File: src/rtl/lsu_pkg.sv
// Shared types and helpers for the load/store unit.
//   size_e         : access size encoding as seen on req_size_i
//   state_e        : controller state encoding, with the St* constants below
//   is_misaligned  : alignment check for half/word accesses
package lsu_pkg;

  typedef enum logic [1:0] {
    SZ_B   = 2'b00,
    SZ_H   = 2'b01,
    SZ_W   = 2'b10,
    SZ_ILL = 2'b11
  } size_e;

  typedef logic [2:0] state_e;

  localparam state_e StIdle  = 3'd0;
  localparam state_e StLoad  = 3'd1;
  localparam state_e StRmwRd = 3'd2;
  localparam state_e StStore = 3'd3;
  localparam state_e StResp  = 3'd4;

  // Bytes need no alignment; the illegal size is reported separately.
  function automatic logic is_misaligned(size_e size, logic [1:0] addr_lo);
    logic mis;
    mis = 1'b0;
    case (size)
      SZ_H:    mis = addr_lo[0];
      SZ_W:    mis = (addr_lo != 2'b00);
      default: mis = 1'b0;
    endcase
    return mis;
  endfunction

endpackage

File: src/rtl/lsu_load_ext.sv
// Load data extractor: picks the low byte/half/word of the RAM read window and
// sign- or zero-extends it to WIDTH.
//   rdata_i    : raw RAM read data (byte at the access address in [7:0])
//   size_i     : access size
//   unsigned_i : 1 = zero-extend, 0 = sign-extend (ignored for words)
//   ext_o      : extended result
module lsu_load_ext
  import lsu_pkg::*;
#(
  parameter int unsigned WIDTH = 32
) (
  input  logic [WIDTH-1:0] rdata_i,
  input  size_e            size_i,
  input  logic             unsigned_i,
  output logic [WIDTH-1:0] ext_o
);

  always_comb begin
    ext_o = rdata_i;
    case (size_i)
      SZ_B:    ext_o = {{(WIDTH-8){~unsigned_i & rdata_i[7]}}, rdata_i[7:0]};
      SZ_H:    ext_o = {{(WIDTH-16){~unsigned_i & rdata_i[15]}}, rdata_i[15:0]};
      default: ext_o = rdata_i;
    endcase
  end

endmodule

File: src/rtl/lsu_mem_ctrl.sv
// Load/store controller between the CPU memory stage and the data RAM.
// The RAM reads a 4-byte window at mem_addr_o combinationally and always
// writes all 4 bytes, so SB/SH do a read-modify-write through merge_q.
//   clk_i, rst_ni        : clock, async active-low reset
//   req_*                : CPU request (valid/ready handshake, accepted in idle only)
//   resp_*               : one-cycle response pulse with load data / error flag
//   mem_*                : RAM port; outputs come from flops or state decode only
module lsu_mem_ctrl
  import lsu_pkg::*;
#(
  parameter int unsigned WIDTH  = 32,
  parameter int unsigned ADDR_W = 17
) (
  input  logic             clk_i,
  input  logic             rst_ni,
  input  logic             req_valid_i,
  output logic             req_ready_o,
  input  logic             req_we_i,
  input  logic [1:0]       req_size_i,
  input  logic             req_unsigned_i,
  input  logic [WIDTH-1:0] req_addr_i,
  input  logic [WIDTH-1:0] req_wdata_i,
  output logic             resp_valid_o,
  output logic [WIDTH-1:0] resp_rdata_o,
  output logic             resp_err_o,
  output logic             mem_we_o,
  output logic [WIDTH-1:0] mem_addr_o,
  output logic [WIDTH-1:0] mem_wdata_o,
  input  logic [WIDTH-1:0] mem_rdata_i
);

  state_e              state_q, state_d;
  logic [ADDR_W-1:0]   addr_q;
  size_e               size_q;
  logic                unsigned_q;
  logic [WIDTH-1:0]    wdata_q;
  logic [WIDTH-1:0]    merge_q;
  logic [WIDTH-1:0]    rdata_q;
  logic                err_q;

  size_e               req_size;
  logic                accept;
  logic                req_err;
  logic [WIDTH-1:0]    load_ext;
  logic [WIDTH-1:0]    merge_d;
  logic                unused_addr_hi;

  assign req_size       = size_e'(req_size_i);
  assign accept         = req_valid_i & req_ready_o;
  assign req_err        = (req_size == SZ_ILL) | is_misaligned(req_size, req_addr_i[1:0]);
  // Upper address bits are outside the RAM and intentionally dropped.
  assign unused_addr_hi = ^req_addr_i[WIDTH-1:ADDR_W];

  lsu_load_ext #(
    .WIDTH (WIDTH)
  ) u_load_ext (
    .rdata_i    (mem_rdata_i),
    .size_i     (size_q),
    .unsigned_i (unsigned_q),
    .ext_o      (load_ext)
  );

  // Only SB/SH reach the merge; anything else keeps the read data.
  always_comb begin
    merge_d = mem_rdata_i;
    if (size_q == SZ_B) begin
      merge_d = {mem_rdata_i[WIDTH-1:8], wdata_q[7:0]};
    end else if (size_q == SZ_H) begin
      merge_d = {mem_rdata_i[WIDTH-1:16], wdata_q[15:0]};
    end
  end

  always_comb begin
    state_d = state_q;
    case (state_q)
      StIdle: begin
        if (accept) begin
          if (req_err) begin
            state_d = StResp;
          end else if (!req_we_i) begin
            state_d = StLoad;
          end else if (req_size == SZ_W) begin
            state_d = StStore;
          end else begin
            state_d = StRmwRd;
          end
        end
      end
      StLoad:  state_d = StResp;
      StRmwRd: state_d = StStore;
      StStore: state_d = StResp;
      StResp:  state_d = StIdle;
      default: state_d = StIdle;
    endcase
  end

  always_ff @(posedge clk_i or negedge rst_ni) begin
    if (!rst_ni) begin
      state_q    <= StIdle;
      addr_q     <= '0;
      size_q     <= SZ_B;
      unsigned_q <= 1'b0;
      wdata_q    <= '0;
      merge_q    <= '0;
      rdata_q    <= '0;
      err_q      <= 1'b0;
    end else begin
      state_q <= state_d;
      if (accept) begin
        addr_q     <= req_addr_i[ADDR_W-1:0];
        size_q     <= req_size;
        unsigned_q <= req_unsigned_i;
        wdata_q    <= req_wdata_i;
        rdata_q    <= '0;
        err_q      <= req_err;
      end
      if (state_q == StLoad) begin
        rdata_q <= load_ext;
      end
      if (state_q == StRmwRd) begin
        merge_q <= merge_d;
      end
    end
  end

  assign req_ready_o  = (state_q == StIdle);
  assign resp_valid_o = (state_q == StResp);
  assign resp_err_o   = (state_q == StResp) & err_q;
  assign resp_rdata_o = (state_q == StResp) ? rdata_q : '0;

  assign mem_we_o    = (state_q == StStore);
  assign mem_addr_o  = {{(WIDTH-ADDR_W){1'b0}}, addr_q};
  assign mem_wdata_o = (state_q != StStore) ? '0 : ((size_q == SZ_W) ? wdata_q : merge_q);

endmodule

File: config.mk
export PLATFORM = ihp-sg13g2
export DESIGN_NAME = lsu_mem_ctrl
export DESIGN_NICKNAME = d
export VERILOG_FILES = /design/src/rtl/lsu_pkg.sv /design/src/rtl/lsu_load_ext.sv /design/src/rtl/lsu_mem_ctrl.sv
export SDC_FILE = /design/constraint.sdc
export NUM_CORES = 1
export LEC_CHECK = 0
export CAP_MARGIN = 20
export CORE_ASPECT_RATIO = 1.75
export CORE_UTILIZATION = 30
export DETAILED_ROUTE_END_ITERATION = 12
export DONT_BUFFER_PORTS = 1
export PLACE_DENSITY = 0.53
export SLEW_MARGIN = 30
export SYNTH_ARGS = -nofsm -noshare
export SYNTH_HDL_FRONTEND = slang
export SYNTH_HIERARCHICAL = 1
export SYNTH_SLANG_ARGS = --single-unit
File: constraint.sdc
create_clock -name clk_i -period 1.26 [get_ports clk_i]
set_clock_uncertainty 0.1 [all_clocks]
set_input_delay 0.126 -clock clk_i [delete_from_list [all_inputs] [get_ports clk_i]]
set_output_delay 0.126 -clock clk_i [all_outputs]
set_load 0.01 [all_outputs]
==> results of run 1 <==
sequential cells by signal (all words and copies together), names as in the netlist:
name,cells
state_q,3
addr_q,17
size_q,2
unsigned_q,1
wdata_q,32
err_q,1
rdata_q,32
merge_q,32
layout make-up:
class	count	area, sq um	area share
inverter	3	20.0	0.00124
clock buffer	49	1500	0.0931
tie	15	109	0.00674
multi-input combinational	426	4850	0.300
sequential	120	5890	0.365
clock inverter	8	43.5	0.00270
timing repair buffer	204	3730	0.231
critical path, stage by stage (launching register included):
cell and delay [ns]:
dfrbpq_2 0.19, buf_1 0.07, nor2b_2 0.07, nand2_2 0.08
buf_1 0.10, buf_8 0.09, buf_8 0.08, a21oi_2 0.10
what timing repair did:
item | in CTS | in global routing
gates resized for setup | 176 | 94
setup endpoints to repair | 67 | 154
pin swaps | 35 | 24
setup buffers | 20 | 25
hold endpoints to repair | 222 | 23
hold buffers | 88 | 4
kinds of logic (layout without fill, tap and decap cells):
logic type	count (synthesis)	after routing
compound gates	118	118
buf+inv	73	264
flops	120	120
mux	77	77
other cells	1	15
simple gates	231	231
per-layer routing:
layer,track usage,vias up
Metal1,-,2524
Metal2,0.205,2340
Metal5,0,-
Metal4,0,2
Metal3,0.0979,92
power by group:
part / internal, uW / switching (uW)
logic: 3940 / 2660
clock network: 3780 / 1520
registers: 7450 / 797
through the flow:
stage	std cells	total power, uW	hold slack, ns
finish	825	20100	-0.205
global route	825	21100	-0.0958
CTS	802	19000	-0.171
detailed placement	638	12400	0.133
global placement	638	12200	0.130
floorplan	634	11300	0.123
cell usage in the layout (no fill, tap or decap), types with 2 or more instances in the layout:
cell,synthesis,routed
a21o_1,16,16
a21oi_1,50,18
a21oi_2,0,32
and2_1,57,24
and2_2,0,33
buf_1,41,39
buf_16,0,40
buf_2,11,17
buf_4,5,7
buf_8,13,60
dfrbpq_1,120,115
dfrbpq_2,0,5
dlygate4sd3_1,0,90
inv_1,3,9
inv_2,0,2
mux2_1,76,76
nand2_1,147,87
nand2_2,0,60
nand2b_2,0,2
nand3_1,2,2
nor2_1,2,2
nor2_2,3,3
nor2b_1,14,11
nor2b_2,0,3
nor3_2,0,2
o21ai_1,52,52
tielo,1,15
final timing paths:
kind | startpoint | to | slack [ns]
worst min-delay path | rst_ni | merge_q[4]$_DFFE_PN0P_ | -0.21
worst max-delay path | state_q[2]$_DFFE_PN0P_ | mem_wdata_o[28] | -0.10
max in group asynchronous | rst_ni | state_q[0]$_DFFE_PN0P_ | 0.31
min in group clk_i | mem_rdata_i[7] | rdata_q[14]$_DFFE_PN0P_ | 0.04
worst min register to register | merge_q[15]$_DFFE_PN0P_ | merge_q[15]$_DFFE_PN0P_ | 0.19
worst max register to register | state_q[2]$_DFFE_PN0P_ | rdata_q[0]$_DFFE_PN0P_ | -0.06
==> results_dict.tcl, run 1 <==
set metrics [dict create \
    vdd_ir_drop_max_mv 28.1 \
    synth_xor_area_frac 0 \
    grtUsageTotal 0.0727 \
    ios 203 \
    cts_tree "done" \
    synth_comb_area_leader "simple AND/OR/NAND/NOR gates" \
    h-tree-depth 5 \
    drt_iter0_markers 232 \
    gp_congestion 0.553 \
    cts-buffers-inserted 49 \
    timing.fmax_mhz 735 \
    synth_flop_cell "dfrbpq_1" \
    die_h_um 289 \
    via_per_inst 6.01 \
    synthTopCellsByCount "nand2_1, dfrbpq_1, mux2_1" \
    holdWs_ns -0.205 \
    synth_most_common_cell "nand2_1" \
    p_leak_uw 1.42 \
    clkTransAtPathRegs_ns 0.02 \
    dp_hpwl_um 20400 \
    critPathKind "reg2out" \
    placement.io_buffers 0 \
    finalSetupViolCount 121 \
    yosys_warnings 4 \
    synth_seq_cells 120 \
    synth_top_area_cell "dfrbpq_1" \
    syn_area_per_cell_sq_um 17.8 \
    cts_num_sinks 120 \
    cts_root_buf "buf_8" \
    synthCells 620 \
    period_minus_slack_ns 1.36 \
    cp.required_ns 1.03 \
    insertion_delay_ns 0.37 \
    antenna_found_initial 0 \
    syn_area_sq_mm 0.0110 \
    vias 4958 \
    grt_max_degree 121 \
    fillerInstances 2035 \
    yosys-top-cells-area "dfrbpq_1, mux2_1, nand2_1" \
    die_w_um 180 \
    wl_per_cell_um 34.9 \
    synth_mux_area_frac 0.127 \
    ys_seq_area_frac 0.532 \
    synth_compound_area_frac 0.102 \
    rsz0062_at_grt "yes" \
    worst_slew_pin_slew_ns 0.633 \
    p_per_area_mw_per_mm2 1250 \
    max-clock-path-buffers 3 \
    start_util 0.306 \
    final-hold-violation-count 87 \
    critPathMaxFanout 4 \
    tns_ns -4.13 \
    taps 0 \
    die_area_sq_mm 0.0520 \
    outcome "complete, but fails checks" \
    fin_ws_ns -0.100 \
    cp.arrival_ns 1.13 \
    synth_top_area_share 0.532 \
    drc_errors 0 \
    grt_pass1_vias 5095 \
    fin_util 0.448 \
    fp-row-count 66 \
    pre_cts_ws_ns -0.0527 \
    slew_headroom 0.747 \
    worstSetupStartpointType "flip-flop" \
    finalWirelength_um 28800 \
    route.metal3.wl_um 11100 \
    yosys.cell_types.count 21 \
    yosys.area_share.simple 0.166 \
    min_path_type "in2async" \
    wl_metal4_um 494 \
    core-area_sq_mm 0.0360 \
    area_delta_synth_final_pct 46.3 \
    firstDrtPassIters 4 \
    reg2reg_depth 10 \
    slew_violations 0 \
    period_share 1.08 \
    grt_pass1_wl_um 41600 \
    diodes 0 \
    placedInstanceArea_sq_mm 0.0111 \
    violations "negative hold slack, max-fanout violations, negative setup slack" \
    dr.max_layer_used "Metal5" \
    drive_gt1_frac 0.324 \
    wl_metal2_um 17200 \
    cp-end-kind "output port" \
    nets 922 \
    fin_area_sq_mm 0.0161 \
    cap_violations 0 \
    grt_overflow_total 0 \
    drtAntennaViolNets 0 \
    drv_fanout 3 \
]
Note: power is estimated with default switching activity, not from simulation.
==> run 2, diff against run 1 <==
ABC_AREA = 1   (was unset)
PLACE_DENSITY = unset   (was 0.53)
==> results_dict.tcl, run 2 <==
set metrics [dict create \
    route.metal3.wl_um 10700 \
    wl_metal4_um 1130 \
    synth_top_area_share 0.529 \
    finalSetupViolCount 65 \
    drive_gt1_frac 0.199 \
    min_path_type "in2async" \
    final-hold-violation-count 64 \
    grt_pass1_vias 5327 \
    finalPower_uw 17800 \
    final_cell_mix "nand2_1, inv_1, o21ai_1" \
    syn_area_sq_mm 0.0111 \
    cp.required_ns 1.03 \
    diodes 0 \
    area_delta_synth_final_pct 37.6 \
    max-clock-path-buffers 3 \
    placedInstanceArea_sq_mm 0.0115 \
    start_util 0.307 \
    insertion_delay_ns 0.36 \
    grtUsageTotal 0.0677 \
    clkTransAtPathRegs_ns 0.02 \
    violations "negative hold slack, max-fanout violations, negative setup slack" \
    critPathMaxFanout 4 \
    core-area_sq_mm 0.0362 \
    finalWirelength_um 26500 \
    synth_top_area_cell "dfrbpq_1" \
    period_share 1.12 \
    via_per_inst 5.42 \
    cts_tree "done" \
    period_minus_slack_ns 1.41 \
    yosys.cell_types.count 19 \
    rsz0062_at_grt "yes" \
    p_per_area_mw_per_mm2 1160 \
    yosys-top-cells-area "dfrbpq_1, nand2_1, o21ai_1" \
    drc_errors 0 \
    slew_headroom 0.797 \
    grt_max_degree 121 \
    holdWs_ns -0.205 \
    drtAntennaViolNets 0 \
    synthCells 760 \
    reg2reg_depth 10 \
    outcome "complete, but fails checks" \
    drt_iter0_markers 290 \
    synth_flop_cell "dfrbpq_1" \
    layout_commonest_cell "nand2_1" \
    syn_area_per_cell_sq_um 14.6 \
    gp_congestion 0.543 \
    drv_fanout 3 \
    fin_area_sq_mm 0.0153 \
    p_leak_uw 1.42 \
    synth_most_common_cell "nand2_1" \
    cts_root_buf "buf_8" \
    cp-end-kind "output port" \
    timing.rr.end "rdata_q[6]$_DFFE_PN0P_" \
    cts-buffers-inserted 49 \
    cap_violations 0 \
    placement.io_buffers 0 \
    critPathKind "reg2out" \
    fp-row-count 66 \
    yosys_warnings 4 \
    dp_hpwl_um 19700 \
    vias 5444 \
    cp.arrival_ns 1.19 \
    path_delay_family "buffers and inverters" \
    slew_violations 0 \
    worstSetupStartpointType "flip-flop" \
    taps 0 \
    slowest_delay_ns 0.20 \
    die_h_um 290 \
    synth_seq_cells 120 \
    r2r-start "state_q[0]$_DFFE_PN0P_" \
    wl_metal2_um 14700 \
    reg.largest.list "merge_q (32), rdata_q (32), wdata_q (32)" \
    ys_seq_area_frac 0.529 \
    grt_overflow_total 0 \
    path_buf_inv 4 \
    ios 203 \
    wl_per_cell_um 26.4 \
    rrSetupSlack_ns 0.05 \
    fin_ws_ns -0.152 \
    die_area_sq_mm 0.0523 \
    synthTopCellsByCount "nand2_1, inv_1, dfrbpq_1" \
    timing.fmax_mhz 708 \
    die_w_um 181 \
    path_cells "inv_4 > nor2_2 > nand2_2 > inv_4 > buf_1 > buf_1 > o21ai_1 > a21oi_2" \
    cts_num_sinks 120 \
    vdd_ir_drop_max_mv 10.4 \
    worst_slew_pin_slew_ns 0.510 \
    nets 1101 \
    firstDrtPassIters 5 \
    antenna_found_initial 0 \
    slowest_stage "dfrbpq_2" \
    grt_pass1_wl_um 39000 \
    h-tree-depth 5 \
]
-- run 2: changes by cell type after synthesis, sizes merged, moves of 4 or more --
cell and change:
inv +125, mux2 -77, nor2 +73, o21ai +65, and2 -57, a21oi +26
a21o -16, nor3 +7, buf -4, nor2b -4
-- run 2: cells by family (layout without fill, tap and decap cells) --
group	count (synthesis)	in the layout	synth area share
DFF	120	120	0.529
AOI/OAI and AO/OA	193	193	0.158
and+or+nand+nor	252	252	0.171
other	1	15	0.000653
buffers and inverters	194	424	0.142
-- run 2: final cells by class --
| class | instances | area [sq um] |
|---|---|---|
| Fill cell | 2227 | 20900 |
| Sequential cell | 120 | 5890 |
| Multi-Input combinational cell | 445 | 3820 |
| Timing Repair Buffer | 239 | 3200 |
| Clock buffer | 49 | 1500 |
| Inverter | 128 | 731 |
| Tie cell | 15 | 109 |
| Clock inverter | 8 | 43.5 |
-- run 2: power breakdown --
part / internal, uW / switching [uW] / total, uW
sequential: 7480 / 483 / 7960
clock: 3770 / 1480 / 5250
combinational: 1990 / 2590 / 4580
-- run 2: worst register-to-register path, delay by kind of cell (launching register included) --
kind | cells | stage delay, ns
AO/OA/AOI/OAI | 1 | 0.06
buffers and inverters | 6 | 0.56
flip-flops | 1 | 0.19
AND/OR/NAND/NOR | 3 | 0.20
-- run 2: metrics by stage --
stage / setup slack [ns] / setup TNS, ns / instances / util
2_1_floorplan: 0.270 / 0 / 774 / -
3_3_place_gp: 0.130 / 0 / 832 / 0.319
3_5_place_dp: 0.0746 / 0 / 832 / 0.319
4_1_cts: -0.168 / -6.73 / 994 / 0.416
5_1_grt: -0.252 / -12.76 / 1004 / 0.423
6_report: -0.152 / -5.71 / 1004 / 0.423
-- run 2: what timing repair did --
action                                 4_1_cts  5_1_grt
gates resized for setup                     69       24
hold buffers                                86        4
endpoints found under the hold margin      240       18
pin swaps                                    5        2
setup endpoints to repair                   66      137
setup buffers                               19        6
-- run 2: worst max path at each step --
stage	start	end	slack (ns)	cells past startpoint
floorplan	state_q[2]$_DFFE_PN0P_	resp_rdata_o[10]	0.27	5
global placement	state_q[0]$_DFFE_PN0P_	mem_wdata_o[28]	0.13	7
detailed placement	state_q[1]$_DFFE_PN0P_	addr_q[14]$_DFFE_PN0P_	0.07	5
CTS	state_q[0]$_DFFE_PN0P_	mem_wdata_o[0]	-0.17	9
global route	state_q[0]$_DFFE_PN0P_	mem_wdata_o[11]	-0.25	9
finish	state_q[0]$_DFFE_PN0P_	mem_wdata_o[22]	-0.15	8
-- run 2: routing by layer --
| metal | global-route usage | part of all wire |
|---|---|---|
| Metal2 | 0.184 | 0.55 |
| Metal3 | 0.0959 | 0.40 |
| Metal4 | 0.000681 | 0.043 |
| Metal5 | 0 | 0 |
==> run 3, diff against run 2 <==
ABC_AREA = unset   (was 1)
CTS_BUF_LIST = sg13g2_buf_16   (was unset)
CTS_CLUSTER_DIAMETER = 60   (was unset)
==> results_dict.tcl, run 3 (synthesis gave the netlist of run 1 again) <==
set metrics [dict create \
    cts_tree "done" \
    grt_pass1_vias 5082 \
    grt_pass1_wl_um 41600 \
    switching_share 0.239 \
    final-hold-violation-count 69 \
    cp.required_ns 1.30 \
    wl_per_cell_um 35.4 \
    cts_num_sinks 120 \
    path_cells "buf_2 > nor2b_2 > buf_1 > buf_1 > nor2b_1 > buf_8 > buf_8 > buf_2 > nand2_1 > o21ai_1" \
    period_share 0.998 \
    min_path_type "in2async" \
    r2r-start "state_q[2]$_DFFE_PN0P_" \
    grtUsageTotal 0.0732 \
    p_int_uw 16300 \
    clkTransAtPathRegs_ns 0.02 \
    period_minus_slack_ns 1.26 \
    power_frac_seq 0.384 \
    cts_root_buf "buf_16" \
    h-tree-depth 5 \
    drt_iter0_markers 332 \
    via_per_inst 5.94 \
    critPathLaunch "state_q[2]$_DFFE_PN0P_" \
    fin_ws_ns 0.00266 \
    placedInstanceArea_sq_mm 0.0111 \
    start_util 0.306 \
    timing.rr.end "rdata_q[4]$_DFFE_PN0P_" \
    die_h_um 289 \
    die_area_sq_mm 0.0520 \
    worstSetupStartpointType "flip-flop" \
    core-area_sq_mm 0.0360 \
    drtAntennaViolNets 0 \
    critPathKind "reg2reg" \
    grt_max_degree 121 \
    fin_util 0.447 \
    p_per_area_mw_per_mm2 1330 \
    p_switching_uw 5110 \
    p_leak_uw 1.43 \
    rsz0062_at_grt "yes" \
    cp.depth 10 \
    pre_cts_ws_ns 0.0518 \
    drive_gt1_frac 0.260 \
    final_cell_mix "nand2_1, dfrbpq_1, dlygate4sd3_1" \
    holdWs_ns -0.130 \
    drc_errors 0 \
    violations "negative hold slack, max-fanout violations" \
    cp-end-kind "flip-flop" \
    stdcell_count 818 \
    endpoint "rdata_q[4]$_DFFE_PN0P_" \
    slowest_delay_ns 0.18 \
    finalSetupViolCount 0 \
    clkPwrFrac 0.352 \
    comb_power_share 0.265 \
    antenna_found_initial 1 \
    path_delay_family "buffers and inverters" \
    placedCellCount 643 \
    finalWirelength_um 29000 \
    vias 4859 \
    die_w_um 180 \
    timing.fmax_mhz 795 \
    reg.largest.list "merge_q (32), rdata_q (32), wdata_q (32)" \
    slew_violations 0 \
    dp_hpwl_um 19700 \
    max-clock-path-buffers 3 \
    path_buf_inv 6 \
    reg2reg_depth 10 \
    tns_ns 0 \
    fin_area_sq_mm 0.0161 \
    slowest_stage "dfrbpq_2" \
    layout_commonest_cell "nand2_1" \
    slew_headroom 0.784 \
    cp.arrival_ns 1.30 \
    insertion_delay_ns 0.28 \
    gp_congestion 0.547 \
    worst_slew_pin_slew_ns 0.541 \
    ios 203 \
    fp-row-count 66 \
    cts-buffers-inserted 49 \
    outcome "complete, but fails checks" \
    vdd_ir_drop_max_mv 19.2 \
    critPathMaxFanout 8 \
    nets 913 \
    cap_violations 0 \
    rrSetupSlack_ns 0.003 \
    area_delta_synth_final_pct 45.9 \
    grt_overflow_total 0 \
    drv_fanout 3 \
    firstDrtPassIters 4 \
    taps 0 \
    placement.io_buffers 0 \
]
==> run 3: cell count changes in the layout (fill, tap and decap cells not counted), sizes merged, moves of 4 or more <==
| cell | previous run | this run |
|---|---|---|
| nor2b | 10 | 14 |
| o21ai | 117 | 52 |
| nor3 | 10 | 3 |
| buf | 200 | 155 |
| inv | 136 | 11 |
| a21oi | 76 | 50 |
| and2 | 0 | 57 |
| nor2 | 78 | 5 |
| mux2 | 0 | 77 |
| a21o | 0 | 16 |
==> run 3: power by group through the flow <==
stage,logic (uW),clock network [uW],registers [uW]
after floorplan,3430,0,7920
after global placement,4080,0,8170
after detailed placement,4170,0,8190
after CTS,5020,7580,8210
after global routing,6170,7800,8360
final,5660,7520,8210
==> run 3: metal layers <==
layer | global-route usage | wire length, um | part of all wire
Metal4 | 0.000940 | 563 | 0.019
Metal3 | 0.103 | 11700 | 0.40
Metal5 | 0 | 0 | 0
Metal2 | 0.200 | 16700 | 0.58
==> run 3: timing repair <==
action | in CTS | in global routing
endpoints found under the hold margin | 163 | 19
hold buffers | 87 | 3
pin swaps | 25 | 13
resized for setup | 103 | 72
setup buffers | 14 | 12
endpoints found under the setup margin | 63 | 121
==> run 3: per-stage QoR <==
stage               total power (uW)  hold WS (ns)
floorplan                      11300         0.123
global placement               12300         0.126
detailed placement             12400         0.126
CTS                            20800       -0.0769
global route                   22300       0.00436
finish                         21400        -0.130
==> run 3: final cells by class <==
class / count / area (sq um)
Timing Repair Buffer: 195 / 3120
Inverter: 3 / 18.1
Clock buffer: 49 / 2220
Multi-Input combinational cell: 426 / 4690
Tie cell: 15 / 109
Sequential cell: 120 / 5890
Antenna cell: 2 / 10.9
Fill cell: 2011 / 19900
Clock inverter: 8 / 43.5
==> run 3: how the worst min path moves through the flow <==
stage / cells after the start / slack (ns) / from / end
2_1_floorplan: 0 / 0.12 / rst_ni / addr_q[0]$_DFFE_PN0P_
3_3_place_gp: 2 / 0.13 / mem_rdata_i[3] / rdata_q[3]$_DFFE_PN0P_
3_5_place_dp: 2 / 0.13 / mem_rdata_i[6] / rdata_q[6]$_DFFE_PN0P_
4_1_cts: 0 / -0.08 / rst_ni / merge_q[11]$_DFFE_PN0P_
5_1_grt: 0 / 0.004 / rst_ni / merge_q[3]$_DFFE_PN0P_
6_report: 0 / -0.13 / rst_ni / merge_q[3]$_DFFE_PN0P_
